==> config.mk <==
export PLATFORM = asap7
export DESIGN_NAME = pac_motion_ctrl
export DESIGN_NICKNAME = d
export VERILOG_FILES = /design/src/rtl/pac_pkg.sv /design/src/rtl/pac_dir_decode.sv /design/src/rtl/pac_motion_ctrl.sv
export SDC_FILE = /design/constraint.sdc
export NUM_CORES = 1
export LEC_CHECK = 0
export ABC_AREA = 1
export BUFFER_PORTS_ARGS = -buffer_cell BUFx2_ASAP7_75t_R
export CAP_MARGIN = 25
export CORE_UTILIZATION = 40
export CORNER = WC
export CTS_CLUSTER_SIZE = 8
export DETAILED_ROUTE_END_ITERATION = 8
export PLACE_DENSITY_LB_ADDON = 0.12
export SYNTH_ARGS = -nofsm -noshare
export SYNTH_HDL_FRONTEND = slang
export SYNTH_SLANG_ARGS = --single-unit
export TNS_END_PERCENT = 100
==> constraint.sdc <==
# times in ps, capacitances in fF
create_clock -name clk -period 620 [get_ports clk]
set_input_delay 93 -clock clk [delete_from_list [all_inputs] [get_ports clk]]
set_output_delay 93 -clock clk [all_outputs]
set_load 1 [all_outputs]
==> src/rtl/pac_pkg.sv <==
// rtl/pac_pkg.sv - shared direction, FSM state and scan-code constants for the sprite motion controller
package pac_pkg;

  localparam logic [1:0] DIR_UP    = 2'b00;
  localparam logic [1:0] DIR_DOWN  = 2'b01;
  localparam logic [1:0] DIR_LEFT  = 2'b10;
  localparam logic [1:0] DIR_RIGHT = 2'b11;

  // ST_GAP drops probe_req for one cycle between a failed turn probe and the forward probe
  typedef enum logic [2:0] {
    ST_IDLE = 3'd0,
    ST_TURN = 3'd1,
    ST_GAP  = 3'd2,
    ST_FWD  = 3'd3,
    ST_MOVE = 3'd4
  } state_e;

  localparam logic [4:0] KEY_LEFT  = 5'h0C;
  localparam logic [4:0] KEY_RIGHT = 5'h0E;
  localparam logic [4:0] KEY_DOWN  = 5'h09;
  localparam logic [4:0] KEY_UP    = 5'h11;

  localparam logic [7:0] PS2_LEFT  = 8'h6B;
  localparam logic [7:0] PS2_RIGHT = 8'h74;
  localparam logic [7:0] PS2_UP    = 8'h75;
  localparam logic [7:0] PS2_DOWN  = 8'h72;

endpackage

==> src/rtl/pac_dir_decode.sv <==
// rtl/pac_dir_decode.sv - rising-edge capture of keypad/PS/2 codes mapped to a heading, PS/2 first
module pac_dir_decode
  import pac_pkg::*;
(
  input  logic       clk,
  input  logic       rst,
  input  logic [4:0] key_code,
  input  logic       key_ready,
  input  logic [7:0] ps2_code,
  input  logic       ps2_ready,
  output logic       dir_valid,
  output logic [1:0] dir_code
);

  logic       key_ready_q, key_ready_d;
  logic       ps2_ready_q, ps2_ready_d;
  logic       key_known, ps2_known;
  logic       key_hit, ps2_hit;
  logic [1:0] key_dir, ps2_dir;

  always_ff @(posedge clk) begin
    if (rst) begin
      key_ready_q <= 1'b0;
      ps2_ready_q <= 1'b0;
    end else begin
      key_ready_q <= key_ready_d;
      ps2_ready_q <= ps2_ready_d;
    end
  end

  always_comb begin
    key_ready_d = key_ready;
    ps2_ready_d = ps2_ready;

    key_known = 1'b1;
    key_dir   = DIR_UP;
    case (key_code)
      KEY_LEFT:  key_dir = DIR_LEFT;
      KEY_RIGHT: key_dir = DIR_RIGHT;
      KEY_DOWN:  key_dir = DIR_DOWN;
      KEY_UP:    key_dir = DIR_UP;
      default:   key_known = 1'b0;
    endcase

    ps2_known = 1'b1;
    ps2_dir   = DIR_UP;
    case (ps2_code)
      PS2_LEFT:  ps2_dir = DIR_LEFT;
      PS2_RIGHT: ps2_dir = DIR_RIGHT;
      PS2_UP:    ps2_dir = DIR_UP;
      PS2_DOWN:  ps2_dir = DIR_DOWN;
      default:   ps2_known = 1'b0;
    endcase

    // an unrecognised PS/2 code on the same edge does not mask a valid keypad code
    key_hit   = key_known && key_ready && !key_ready_q;
    ps2_hit   = ps2_known && ps2_ready && !ps2_ready_q;
    dir_valid = key_hit || ps2_hit;
    dir_code  = ps2_hit ? ps2_dir : key_dir;
  end

endmodule

==> src/rtl/pac_motion_ctrl.sv <==
// rtl/pac_motion_ctrl.sv - tick-paced sprite mover with wall-probe handshake; PAC_TUNNEL_WRAP_EN wraps x at the bounds
module pac_motion_ctrl
  import pac_pkg::*;
#(
  parameter int X_W      = 10,
  parameter int Y_W      = 9,
  parameter int X_INIT   = 320,
  parameter int Y_INIT   = 146,
  parameter int X_MIN    = 0,
  parameter int X_MAX    = 639,
  parameter int Y_MIN    = 0,
  parameter int Y_MAX    = 479,
  parameter int STEP     = 1,
  parameter int TICK_DIV = 65536,
  parameter int PROBE_TO = 15
) (
  input  logic           clk,
  input  logic           rst,
  input  logic           enable,
  input  logic [4:0]     key_code,
  input  logic           key_ready,
  input  logic [7:0]     ps2_code,
  input  logic           ps2_ready,
  output logic           probe_req,
  output logic [X_W-1:0] probe_x,
  output logic [Y_W-1:0] probe_y,
  output logic [1:0]     probe_dir,
  input  logic           probe_ack,
  input  logic           probe_free,
  output logic [X_W-1:0] pos_x,
  output logic [Y_W-1:0] pos_y,
  output logic [1:0]     dir,
  output logic [1:0]     pending_dir,
  output logic           moving,
  output logic           step_pulse
);

  localparam int TC_W = $clog2(TICK_DIV);
  localparam int TO_W = $clog2(PROBE_TO + 1);
  localparam logic [TC_W-1:0] TC_LAST = TC_W'(TICK_DIV - 1);
  localparam logic [TO_W-1:0] TO_LOAD = TO_W'(PROBE_TO - 1);
  localparam logic [X_W:0]    X_LO_E  = (X_W+1)'(X_MIN + STEP);
  localparam logic [X_W:0]    X_HI_E  = (X_W+1)'(X_MAX);
  localparam logic [X_W:0]    X_STEP  = (X_W+1)'(STEP);
  localparam logic [Y_W:0]    Y_LO_E  = (Y_W+1)'(Y_MIN + STEP);
  localparam logic [Y_W:0]    Y_HI_E  = (Y_W+1)'(Y_MAX);
  localparam logic [Y_W:0]    Y_STEP  = (Y_W+1)'(STEP);
  localparam logic [X_W-1:0]  X_MIN_V = X_W'(X_MIN);
  localparam logic [X_W-1:0]  X_MAX_V = X_W'(X_MAX);
  localparam logic [Y_W-1:0]  Y_MIN_V = Y_W'(Y_MIN);
  localparam logic [Y_W-1:0]  Y_MAX_V = Y_W'(Y_MAX);

  state_e          state_q, state_d;
  logic [TC_W-1:0] tick_cnt_q, tick_cnt_d;
  logic            tick_pend_q, tick_pend_d;
  logic [TO_W-1:0] to_cnt_q, to_cnt_d;
  logic [X_W-1:0]  pos_x_q, pos_x_d;
  logic [Y_W-1:0]  pos_y_q, pos_y_d;
  logic [1:0]      dir_q, dir_d;
  logic [1:0]      pending_dir_q, pending_dir_d;
  logic [1:0]      probe_dir_q, probe_dir_d;
  logic            moving_q, moving_d;
  logic            step_pulse_q, step_pulse_d;

  logic            dec_valid;
  logic [1:0]      dec_dir;
  logic            tick, consume, probing, probe_timeout;
  logic [X_W:0]    x_ext, x_up;
  logic [Y_W:0]    y_ext, y_up;

  pac_dir_decode u_dir_decode (
    .clk       (clk),
    .rst       (rst),
    .key_code  (key_code),
    .key_ready (key_ready),
    .ps2_code  (ps2_code),
    .ps2_ready (ps2_ready),
    .dir_valid (dec_valid),
    .dir_code  (dec_dir)
  );

  always_ff @(posedge clk) begin
    if (rst) begin
      state_q       <= ST_IDLE;
      tick_cnt_q    <= '0;
      tick_pend_q   <= 1'b0;
      to_cnt_q      <= '0;
      pos_x_q       <= X_W'(X_INIT);
      pos_y_q       <= Y_W'(Y_INIT);
      dir_q         <= DIR_UP;
      pending_dir_q <= DIR_UP;
      probe_dir_q   <= DIR_UP;
      moving_q      <= 1'b0;
      step_pulse_q  <= 1'b0;
    end else begin
      state_q       <= state_d;
      tick_cnt_q    <= tick_cnt_d;
      tick_pend_q   <= tick_pend_d;
      to_cnt_q      <= to_cnt_d;
      pos_x_q       <= pos_x_d;
      pos_y_q       <= pos_y_d;
      dir_q         <= dir_d;
      pending_dir_q <= pending_dir_d;
      probe_dir_q   <= probe_dir_d;
      moving_q      <= moving_d;
      step_pulse_q  <= step_pulse_d;
    end
  end

  assign probe_timeout = (to_cnt_q == '0);

  always_comb begin
    state_d = state_q;
    if (enable) begin
      case (state_q)
        ST_IDLE: if (tick_pend_q) state_d = (pending_dir_q != dir_q) ? ST_TURN : ST_FWD;
        ST_TURN: begin
          if (probe_ack)          state_d = probe_free ? ST_MOVE : ST_GAP;
          else if (probe_timeout) state_d = ST_GAP;
        end
        ST_GAP:  state_d = ST_FWD;
        ST_FWD: begin
          if (probe_ack)          state_d = probe_free ? ST_MOVE : ST_IDLE;
          else if (probe_timeout) state_d = ST_IDLE;
        end
        ST_MOVE: state_d = ST_IDLE;
        default: state_d = ST_IDLE;
      endcase
    end
  end

  always_comb begin
    probing = (state_q == ST_TURN) || (state_q == ST_FWD);
    tick    = enable && (tick_cnt_q == TC_LAST);
    consume = enable && (state_q == ST_IDLE) && tick_pend_q;

    tick_cnt_d = tick_cnt_q;
    if (enable) tick_cnt_d = tick ? '0 : tick_cnt_q + 1'b1;
    tick_pend_d   = (tick_pend_q && !consume) || (tick && !tick_pend_q);
    pending_dir_d = dec_valid ? dec_dir : pending_dir_q;

    to_cnt_d = to_cnt_q;
    if (enable) begin
      if ((state_d == ST_TURN || state_d == ST_FWD) && state_d != state_q) to_cnt_d = TO_LOAD;
      else if (probing && !probe_timeout) to_cnt_d = to_cnt_q - 1'b1;
    end

    // probe_dir is latched so a new request mid-probe cannot disturb the handshake
    probe_dir_d = probe_dir_q;
    if (consume) probe_dir_d = pending_dir_q;
    else if (enable && state_q == ST_GAP) probe_dir_d = dir_q;

    dir_d = dir_q;
    if (enable && state_q == ST_TURN && state_d == ST_MOVE) dir_d = probe_dir_q;

    moving_d = moving_q;
    if (enable && state_q == ST_MOVE) moving_d = 1'b1;
    else if (enable && state_q == ST_FWD && state_d == ST_IDLE) moving_d = 1'b0;

    step_pulse_d = enable && (state_q == ST_MOVE);

    x_ext   = {1'b0, pos_x_q};
    y_ext   = {1'b0, pos_y_q};
    x_up    = x_ext + X_STEP;
    y_up    = y_ext + Y_STEP;
    pos_x_d = pos_x_q;
    pos_y_d = pos_y_q;
    if (enable && state_q == ST_MOVE) begin
      case (dir_q)
        DIR_UP:    pos_y_d = (y_ext < Y_LO_E) ? Y_MIN_V : pos_y_q - Y_W'(STEP);
        DIR_DOWN:  pos_y_d = (y_up > Y_HI_E) ? Y_MAX_V : y_up[Y_W-1:0];
`ifdef PAC_TUNNEL_WRAP_EN
        DIR_LEFT:  pos_x_d = (x_ext < X_LO_E) ? X_MAX_V : pos_x_q - X_W'(STEP);
        DIR_RIGHT: pos_x_d = (x_up > X_HI_E) ? X_MIN_V : x_up[X_W-1:0];
`else
        DIR_LEFT:  pos_x_d = (x_ext < X_LO_E) ? X_MIN_V : pos_x_q - X_W'(STEP);
        DIR_RIGHT: pos_x_d = (x_up > X_HI_E) ? X_MAX_V : x_up[X_W-1:0];
`endif
        default:   pos_x_d = pos_x_q;
      endcase
    end

    probe_req   = probing;
    probe_x     = pos_x_q;
    probe_y     = pos_y_q;
    probe_dir   = probe_dir_q;
    pos_x       = pos_x_q;
    pos_y       = pos_y_q;
    dir         = dir_q;
    pending_dir = pending_dir_q;
    moving      = moving_q;
    step_pulse  = step_pulse_q;
  end

endmodule

# == Word level (Yosys, flattened, before mapping) ==
# Index checks and enable logic that the tools add are counted.
# W data, S select, Z words.
# totals
mem_bits_rw,0
output_inout_bits,47
memories,0
wordCells,112
reg_bits,53
latchBits,0
mem_bits_ro,0
input_bits,20
# classes
reduce_logical,40
n_div,0
n_mul,0
add_sub_neg,6
n_eq_ne,21
n_mux,28
shift,0
n_bitwise,0
magnitude_cmp,4
# ops
operator,count
$eq A8 B7 Y1 const B,4
$mux W3,8
$mux W10,2
$pmux W10 S2,1
$mux W9,2
$pmux W9 S2,1
$logic_and A1 B1 Y1,17
$add A16 B1 Y16 const B,1
$eq A16 B16 Y1 const B,1
$mux W16,1
$eq A5 B4 Y1 const B,3
$pmux W2 S3,2
$pmux W3 S4,1
$add A10 B1 Y11 const B,1
$gt A11 B10 Y1 const B,1
$add A9 B1 Y10 const B,1
$gt A10 B9 Y1 const B,1
$lt A10 B1 Y1 const B,1
$reduce_bool A2 Y1,5
$sub A10 B1 Y10 const B,1
$eq A3 B2 Y1 const B,3
$lt A9 B1 Y1 const B,1
$sub A9 B1 Y9 const B,1
$mux W2,4
other kinds (17),35

# == Logic depth before layout (Yosys ltp) ==
# Gate-level depths: netlist of run 1.
# logic_depth
ltp_word,10
ltp_mapped,10
mapped_depth_nobuf,9

# == Modules after synthesis ==
# A second synthesis of run 1 with hierarchy kept.
# unflattened
cells_unflattened,518
hier_area_um2,60.245
# modules_own_cells
mod,instances,cells_per_inst,area_per_inst_um2,seq_area_each_um2
pac_motion_ctrl,1,455,54.106,14.872
pac_dir_decode,1,63,6.138,0.583

# == Worst setup path after synthesis of run 1 ==
# OpenSTA, ideal clock, no wires.
# synth_timing
path_kind,register to register
startpoint,"register pos_x_q[1], in the netlist pos_x[1]"
endpoint,"register pos_x_q[6], in the netlist pos_x[6]"
synth_period_minus_slack_ps,392.5
required_ps,590.0
slack_ps,227.5
path_stages_with_launch,8
path_buffers,0
arrival_time_ps,362.5
setup_ps,30.0
path_cell_list,DFFHQNx1 > NAND3x2 > NOR3x2 > NAND3x2 > NOR2x2 > NAND2x2 > NAND2x1 > NAND3x2
# synth_via
elab_chain_len,4
elab_cells_between_ends,7
classes_between,add/sub (2); order compare (2); mux (3)
# synth_rtl
item,line_no,text
start: declaration,pac_motion_ctrl.sv:57,"logic [X_W-1:0] pos_x_q, pos_x_d;"
start signal: assignment,pac_motion_ctrl.sv:88,pos_x_q <= X_W'(X_INIT);
start signal: assignment,pac_motion_ctrl.sv:100,pos_x_q <= pos_x_d;
$add A10 B1 Y11,pac_motion_ctrl.sv:164,x_up = x_ext + X_STEP;
$gt A11 B10 Y1,pac_motion_ctrl.sv:177,DIR_RIGHT: pos_x_d = (x_up > X_HI_E) ? X_MAX_V : x_up[X_W-1:0];
$mux W10,pac_motion_ctrl.sv:177,
$pmux W10 S2 *,pac_motion_ctrl.sv:169,case (dir_q)
# Every way passes the cells marked *; elsewhere a longest branch is shown, timed or not.
# A chain may end at the register's enable or synchronous reset.

# == Worst setup path in the final report of run 1 ==
# layout_timing
startpoint,"register dir_q[1], in the netlist dir[1]"
endpoint,"register pos_y_q[6], in the netlist pos_y[6]"
# layout_via
elab_chain_len,3
elab_cells_between_ends,5
classes_between,eq/ne (1); mux (1); reduce/logical (3)
# layout_rtl
item,line_no,text
start: declaration,pac_motion_ctrl.sv:59,"logic [1:0] dir_q, dir_d;"
start signal: assignment,pac_motion_ctrl.sv:102,dir_q <= dir_d;
$eq A2 B1 Y1 or $logic_not A2 Y1 (tied branches),pac_motion_ctrl.sv:169,
$reduce_bool A2 Y1 (no source line),n/a,
$reduce_and A2 Y1 (no source line),n/a,
end signal: assignment,pac_motion_ctrl.sv:89,pos_y_q <= Y_W'(Y_INIT);
end signal: assignment,pac_motion_ctrl.sv:101,pos_y_q <= pos_y_d;
end: declaration,pac_motion_ctrl.sv:58,"logic [Y_W-1:0] pos_y_q, pos_y_d;"
# Several ways; a longest one is shown, not always the timed one.

==> flow_results.xml, run 1 <==
<?xml version="1.0" encoding="UTF-8"?>
<metrics>
  <group name="status">
    <metric name="run_status" unit="">completed</metric>
  </group>
  <group name="synth">
    <metric name="post_synthesis_share_of_cell_area_spent_on_xor_and_xnor_gates" unit="%">4.21</metric>
    <metric name="synth-compound-area-share" unit="%">25.9</metric>
    <metric name="synth.cell_area" unit="sq um">61.0</metric>
    <metric name="yosys_warnings" unit="">1</metric>
    <metric name="largest_family_of_logic_cells_by_synthesized_area" unit="">simple AND/OR/NAND/NOR gates</metric>
    <metric name="synth_area_per_cell" unit="sq um">0.119</metric>
    <metric name="proportion_of_synthesized_chip_area_in_sequential_cells" unit="%">25.3</metric>
    <metric name="postSynthNetCount" unit="">533</metric>
    <metric name="syn-instance-count" unit="">513</metric>
    <metric name="synth.ff_latch_count" unit="">53</metric>
    <metric name="synthSimpleGateAreaFrac" unit="%">33.5</metric>
    <metric name="synth_adder_area_share" unit="%">0</metric>
    <metric name="yosysUniqueCellTypes" unit="">33</metric>
  </group>
  <group name="finish">
    <metric name="stdcell_area" unit="sq um">66.7</metric>
    <metric name="filler_cell_count" unit="">794</metric>
    <metric name="syn2layout_area_growth" unit="%">9.32</metric>
    <metric name="drive_above_1_share" unit="%">33.3</metric>
    <metric name="antenna_cells_inserted" unit="">0</metric>
    <metric name="stdcell_count" unit="">640</metric>
    <metric name="num-nets-final" unit="">569</metric>
  </group>
  <group name="timing">
    <metric name="period_needed" unit="ps">490</metric>
    <metric name="slew_headroom" unit="%">35.5</metric>
    <metric name="final.setup.worst_slack" unit="ps">130</metric>
    <metric name="timing.fmax" unit="GHz">2.04</metric>
    <metric name="tightestPinTransition" unit="ps">206</metric>
    <metric name="report.final.hold_viol_count" unit="">0</metric>
    <metric name="timing.setup.tns" unit="ps">0</metric>
    <metric name="fin_worst_hold_slack" unit="ps">28.3</metric>
    <metric name="fin_worst_skew" unit="ps">6.50</metric>
    <metric name="period_share" unit="%">79.0</metric>
    <metric name="setup_repair_after_global_routing_missed_its_margin" unit="">false</metric>
    <metric name="report.final.setup_viol" unit="">0</metric>
    <metric name="timing_max_transition_violations_final" unit="">0</metric>
  </group>
  <group name="place">
    <metric name="dp_worst_setup_slack" unit="ps">118</metric>
    <metric name="dp_hpwl" unit="um">855</metric>
    <metric name="routability_cong" unit="">0.527</metric>
    <metric name="place_inst" unit="">632</metric>
    <metric name="place_area" unit="sq um">65.4</metric>
    <metric name="io_buffer_count" unit="">66</metric>
  </group>
  <group name="clocking">
    <metric name="worstSkewPairLatency" unit="ps">91</metric>
    <metric name="cts.htree.levels" unit="">2</metric>
    <metric name="clk_path_buf_depth" unit="">2</metric>
    <metric name="cts_num_sinks" unit="">53</metric>
    <metric name="cts_tree" unit="">built</metric>
    <metric name="tritoncts.num_buffers" unit="">5</metric>
    <metric name="cts_resized" unit="">0</metric>
    <metric name="cts.clk_slew.worst_paths" unit="ps">50</metric>
    <metric name="buffer_count_from_post_cts_setup_fixing" unit="">0</metric>
    <metric name="clock_tree.root_cell" unit="">BUFx4</metric>
    <metric name="hold_fix_buffers_cts" unit="">0</metric>
  </group>
  <group name="critical_path">
    <metric name="timing.critical_path.fanout_max" unit="">11</metric>
    <metric name="worstPathArrival" unit="ps">580</metric>
    <metric name="cp.required" unit="ps">710</metric>
    <metric name="worstSetupPathType" unit="">reg -&gt; reg</metric>
    <metric name="end_kind" unit="">flip-flop</metric>
    <metric name="worstSetupStartpointType" unit="">flip-flop</metric>
    <metric name="timing.reg2reg.worst_path_depth" unit="">8</metric>
  </group>
  <group name="route">
    <metric name="post-route-drc-count" unit="">0</metric>
    <metric name="detailroute.wirelength.m3" unit="um">547</metric>
    <metric name="drtAntennaViolNets" unit="">0</metric>
    <metric name="dr.first_iter.drc_count" unit="">41</metric>
    <metric name="drt_pre_antenna_iters" unit="">2</metric>
    <metric name="m2_length" unit="um">463</metric>
    <metric name="via_count" unit="">4108</metric>
    <metric name="post_drt_via_cell_ratio" unit="">6.42</metric>
    <metric name="finalWirelength" unit="mm">1.10</metric>
    <metric name="routed.top_layer" unit="">M5</metric>
    <metric name="route.detailed.wl_per_inst" unit="um">1.72</metric>
    <metric name="detail_route_m4_wl" unit="um">46</metric>
  </group>
  <group name="power">
    <metric name="cellLeakagePower" unit="nW">904</metric>
    <metric name="ir_worst_vdd" unit="mV">0.950</metric>
    <metric name="power.density_cell_area" unit="nW/um^2">2180</metric>
  </group>
  <group name="floorplanning">
    <metric name="site_rows" unit="">45</metric>
    <metric name="design.die.area" unit="sq um">206</metric>
    <metric name="floorplan.die.width" unit="um">14.3</metric>
    <metric name="floorplan.initialDensity" unit="%">40.8</metric>
    <metric name="boundary_pins" unit="">67</metric>
    <metric name="die_height" unit="um">14.3</metric>
    <metric name="coreArea" unit="sq um">150</metric>
  </group>
  <group name="job">
    <metric name="cap_viol_max_count" unit="">0</metric>
  </group>
  <group name="min_path">
    <metric name="worstHoldPathCells" unit="">2</metric>
    <metric name="worstHoldPathType" unit="">in -&gt; reg</metric>
  </group>
  <group name="grt">
    <metric name="grt_pass1_wl" unit="mm">1.81</metric>
    <metric name="grt_pass1_vias" unit="">3867</metric>
    <metric name="grt_start_max_net_pins" unit="">29</metric>
    <metric name="gr-total-overflow" unit="">0</metric>
    <metric name="grtUsageTotal" unit="%">6.67</metric>
  </group>
</metrics>
## placed cells by master, fill, tap and decap left out, drive strengths merged
cell type / n
NAND2: 48
AOI22: 1
AOI211: 3
AND2: 25
AND4: 5
INV: 76
DFFHQN: 53
OR4: 4
OAI22: 1
NOR3: 5
BUF: 73
OR2: 4
XOR2: 14
OA211: 3
OAI21: 31
AOI21: 52
AND3: 20
NAND3: 20
NOR2: 51
CKINVDC: 2
OA21: 16
OR3: 3
AO21: 38
XNOR2: 2
## worst paths after layout
path | start | end | slack [ps]
setup / recovery | dir[1]$_SDFFE_PP0P_ | pos_y[6]$_SDFFE_PP0P_ | 130
hold / removal | ps2_ready | u_dir_decode.ps2_ready_q$_SDFF_PP0_ | 28
setup reg to reg | dir[1]$_SDFFE_PP0P_ | pos_y[6]$_SDFFE_PP0P_ | 130
hold reg to reg | tick_cnt_q[5]$_SDFFE_PP0P_ | tick_cnt_q[5]$_SDFFE_PP0P_ | 81
## critical path: stages, from the launching register on
cell and delay [ps]:
DFFHQNx1 128, INVx2 63, NOR2x2 53, INVx1 114
OAI21x1 44, NOR2x1 24, NOR2x1 22, NAND2x1 20
AOI21x1 17
## sequential cells by signal (all words and copies together) (netlist names)
name                      flops
moving                        1
u_dir_decode.key_ready_q      1
step_pulse                    1
pending_dir                   2
u_dir_decode.ps2_ready_q      1
tick_cnt_q                   16
pos_y                         9
state_q                       3
tick_pend_q                   1
to_cnt_q                      4
pos_x                        10
dir                           2
probe_dir                     2
## cell type report
type / count / area (sq um) / area share [%]
Timing Repair Buffer: 68 / 4.96 / 7.44
Tap cell: 90 / 2.62 / 3.94
Multi-Input combinational cell: 346 / 38.8 / 58.2
Clock inverter: 3 / 0.773 / 1.16
Sequential cell: 53 / 15.5 / 23.2
Clock buffer: 5 / 0.510 / 0.766
Inverter: 75 / 3.56 / 5.34
## where the power goes
part / leakage, nW / internal (mW) / total, mW / switching, mW
Combinational: 751 / 0.00713 / 0.0174 / 0.00954
Sequential: 139 / 0.0806 / 0.0824 / 0.00162
Clock: 14.3 / 0.0148 / 0.0455 / 0.0307
Total: 904 / 0.103 / 0.145 / 0.0419
## cells by family (layout without fill, tap and decap cells)
| group | after synthesis | count (layout) |
|---|---|---|
| simple gates | 185 | 185 |
| xor+xnor | 16 | 16 |
| flops | 53 | 53 |
| compound gates | 145 | 145 |
| buf+inv | 114 | 151 |
## per-stage QoR
stage	utilization (%)	total power [mW]
floorplan	-	0.100
global placement	43.7	0.103
detailed placement	43.7	0.103
CTS	44.6	0.147
global route	44.6	0.151
finish	44.6	0.145
## synthesized netlist by cell type (all sizes together)
master  instances  area share (%)
AND2           25             3.7
AND3           20             3.1
AND4            5            0.84
AO21           38             5.5
AOI21          52             9.9
AOI211          3            0.86
AOI22           1            0.24
BUF            39             5.2
DFFHQN         53              25
INV            75             5.8
NAND2          48             7.9
NAND3          20             6.6
NOR2           51             8.0
NOR3            5             1.7
OA21           16             2.7
OA211           3            0.57
OAI21          31             5.9
OAI22           1            0.24
OR2             4            0.57
OR3             3            0.43
OR4             4            0.67
XNOR2           2            0.53
XOR2           14             3.7
## metal layers
| layer | up-vias | GRT usage (%) |
|---|---|---|
| M1 | 1707 | - |
| M2 | 2232 | 15.1 |
| M3 | 119 | 13.3 |
| M4 | 50 | 1.67 |
| M5 | 0 | 2.34 |
| M6 | 0 | 0 |
| M7 | - | 0 |
Power figures use the tool's default switching activity.
==> run 2, diff against run 1 <==
clock period = 440 ps   (was 620 ps; I/O delays follow)
==> run 2 against run 1 <==
- critical path depth fell by 1
- setup slack got worse by 100 ps
- final cell count rose by 2.3%
- sequential share of layout area fell by 0.20 points
- utilization rose by 0.39 points
- first-iteration DRC count rose by 32%
- hold slack got worse by 21 ps
- register-to-register slack got worse by 100 ps
- maximum frequency rose by 19%
- via count rose by 2.4%
- clock skew rose by 1.0 ps
- global-route usage barely moved
==> flow_results.xml, run 2 (synthesis results as in run 1) <==
<?xml version="1.0" encoding="UTF-8"?>
<metrics>
  <group name="status">
    <metric name="run_status" unit="">completed</metric>
  </group>
  <group name="timing">
    <metric name="timing.fmax" unit="GHz">2.43</metric>
    <metric name="setup_repair_after_global_routing_missed_its_margin" unit="">false</metric>
    <metric name="final.setup.worst_slack" unit="ps">28.7</metric>
    <metric name="report.final.hold_viol_count" unit="">0</metric>
    <metric name="report.final.setup_viol" unit="">0</metric>
    <metric name="timing_max_transition_violations_final" unit="">0</metric>
    <metric name="period_share" unit="%">93.5</metric>
    <metric name="timing.setup.tns" unit="ps">0</metric>
    <metric name="period_needed" unit="ps">411</metric>
    <metric name="fin_worst_skew" unit="ps">7.51</metric>
    <metric name="slew_headroom" unit="%">33.3</metric>
    <metric name="tightestPinTransition" unit="ps">214</metric>
  </group>
  <group name="finish">
    <metric name="layout.cells.most_common" unit="">BUFx2</metric>
    <metric name="filler_cell_count" unit="">820</metric>
    <metric name="largest_register_ff_count" unit="">16</metric>
    <metric name="drive_above_1_share" unit="%">35.0</metric>
    <metric name="antenna_cells_inserted" unit="">0</metric>
    <metric name="area.sequential" unit="sq um">15.5</metric>
    <metric name="most-common-layout-cells" unit="">BUFx2, INVx1, DFFHQNx1, AOI21x1, NOR2x1</metric>
    <metric name="syn2layout_area_growth" unit="%">10.3</metric>
    <metric name="num-nets-final" unit="">584</metric>
    <metric name="regMostFlops" unit="">tick_cnt_q</metric>
    <metric name="multi_input_comb_area" unit="sq um">38.8</metric>
  </group>
  <group name="floorplanning">
    <metric name="floorplan.initialDensity" unit="%">40.8</metric>
    <metric name="die_height" unit="um">14.3</metric>
    <metric name="site_rows" unit="">45</metric>
    <metric name="boundary_pins" unit="">67</metric>
    <metric name="floorplan.die.width" unit="um">14.3</metric>
    <metric name="coreArea" unit="sq um">150</metric>
    <metric name="design.die.area" unit="sq um">206</metric>
  </group>
  <group name="min_path">
    <metric name="worstHoldPathType" unit="">in -&gt; reg</metric>
    <metric name="hold_path.startpoint" unit="">ps2_ready</metric>
    <metric name="worstHoldPathCells" unit="">2</metric>
  </group>
  <group name="clocking">
    <metric name="worstSkewPairLatency" unit="ps">89</metric>
    <metric name="cts.htree.levels" unit="">2</metric>
    <metric name="cts_num_sinks" unit="">53</metric>
    <metric name="cts_resized" unit="">0</metric>
    <metric name="cts_tree" unit="">built</metric>
    <metric name="hold_fix_buffers_cts" unit="">0</metric>
    <metric name="cts.clk_slew.worst_paths" unit="ps">47</metric>
    <metric name="clk_path_buf_depth" unit="">2</metric>
    <metric name="buffer_count_from_post_cts_setup_fixing" unit="">0</metric>
    <metric name="tritoncts.num_buffers" unit="">5</metric>
    <metric name="clock_tree.root_cell" unit="">BUFx4</metric>
  </group>
  <group name="critical_path">
    <metric name="worstPathArrival" unit="ps">485</metric>
    <metric name="worstSetupPathType" unit="">reg -&gt; reg</metric>
    <metric name="origin_of_the_worst_setup_path" unit="">pos_x[0]$_SDFFE_PP0P_</metric>
    <metric name="crit_top_cell" unit="">NAND3x2</metric>
    <metric name="timing.reg2reg.worst_path_depth" unit="">7</metric>
    <metric name="path_cells" unit="">NAND3x2 &gt; NOR3x2 &gt; NAND3x2 &gt; NOR2x2 &gt; NAND2x2 &gt; NAND2x1 &gt; NAND3x2</metric>
    <metric name="cp.required" unit="ps">513</metric>
    <metric name="max_stage_delay" unit="ps">127</metric>
    <metric name="worstSetupStartpointType" unit="">flip-flop</metric>
    <metric name="end_kind" unit="">flip-flop</metric>
    <metric name="slowest_stage" unit="">DFFHQNx1</metric>
    <metric name="crit-reg2reg-launch" unit="">pos_x[0]$_SDFFE_PP0P_</metric>
    <metric name="timing.critical_path.fanout_max" unit="">8</metric>
  </group>
  <group name="job">
    <metric name="cap_viol_max_count" unit="">0</metric>
  </group>
  <group name="power">
    <metric name="power.total" unit="mW">0.200</metric>
    <metric name="power.density_cell_area" unit="nW/um^2">2970</metric>
    <metric name="ir_worst_vdd" unit="mV">1.28</metric>
    <metric name="cellLeakagePower" unit="nW">927</metric>
  </group>
  <group name="grt">
    <metric name="gr-total-overflow" unit="">0</metric>
    <metric name="grt_start_max_net_pins" unit="">29</metric>
    <metric name="grt_pass1_vias" unit="">4008</metric>
    <metric name="grtUsageTotal" unit="%">6.71</metric>
    <metric name="grt_pass1_wl" unit="mm">1.83</metric>
  </group>
  <group name="place">
    <metric name="routability_cong" unit="">0.515</metric>
    <metric name="io_buffer_count" unit="">66</metric>
    <metric name="dp_worst_setup_slack" unit="ps">29.2</metric>
    <metric name="dp_hpwl" unit="um">870</metric>
  </group>
  <group name="route">
    <metric name="post_drt_via_cell_ratio" unit="">6.42</metric>
    <metric name="detail_route_m4_wl" unit="um">64</metric>
    <metric name="via_count" unit="">4208</metric>
    <metric name="post-route-drc-count" unit="">0</metric>
    <metric name="finalWirelength" unit="mm">1.10</metric>
    <metric name="drtAntennaViolNets" unit="">0</metric>
    <metric name="drt_pre_antenna_iters" unit="">3</metric>
    <metric name="dr.first_iter.drc_count" unit="">54</metric>
    <metric name="m2_length" unit="um">461</metric>
    <metric name="route.detailed.wl_per_inst" unit="um">1.68</metric>
    <metric name="detailroute.wirelength.m3" unit="um">529</metric>
  </group>
</metrics>
==> run 2: cell count changes in the layout (fill, tap and decap cells not counted) <==
cell and delta:
INVx3 +1, INVx5 -1, BUFx4f +1, CKINVDCx6p67 -1
BUFx2 +16, CKINVDCx5p33 -1
==> run 2: worst max-delay path, delay by kind of cell (launching register included) <==
kind             cells  cell delay, ps
AND/OR/NAND/NOR      7             266
flip-flops           1             127
==> run 2: worst paths after layout <==
check,slack [ps],endpoint
hold reg to reg,80,tick_cnt_q[5]$_SDFFE_PP0P_
hold / removal,7,u_dir_decode.ps2_ready_q$_SDFF_PP0_
setup / recovery,29,pos_x[6]$_SDFFE_PP1P_
setup reg to reg,29,pos_x[6]$_SDFFE_PP1P_
==> run 2: report_power, final <==
part           internal (mW)  switching (mW)  total (mW)
sequential             0.114         0.00181       0.116
clock                 0.0219          0.0367      0.0586
combinational         0.0104          0.0141      0.0253
==> run 2: metrics by stage <==
| stage | instance area (sq um) | std cells | utilization (%) | hold slack (ps) |
|---|---|---|---|---|
| 6_report | 67.2 | 655 | 45.0 | 7.00 |
| 3_5_place_dp | 66.5 | 647 | 44.4 | 80.3 |
| 5_1_grt | 67.2 | 655 | 45.0 | 1.19 |
| 4_1_cts | 67.2 | 655 | 45.0 | 4.55 |
| 3_3_place_gp | 66.5 | 647 | 44.4 | 79.2 |
| 2_1_floorplan | 61.0 | 513 | - | 77.0 |
==> run 2: cell type report <==
class / instances / area share, %
clock buffers: 7 / 1.04
repair buffers: 83 / 9.00
inverters: 75 / 5.29
well taps: 90 / 3.90
clock inverters: 1 / 0.108
multi-input cells: 346 / 57.7
flip-flops and latches: 53 / 23.0
==> run 2: routing by layer <==
metal / track usage, % / part of all wire, %
M7: 0 / 0
M6: 0 / 0
M5: 2.30 / 4.2
M4: 2.09 / 5.8
M3: 13.2 / 48
M2: 15.1 / 42
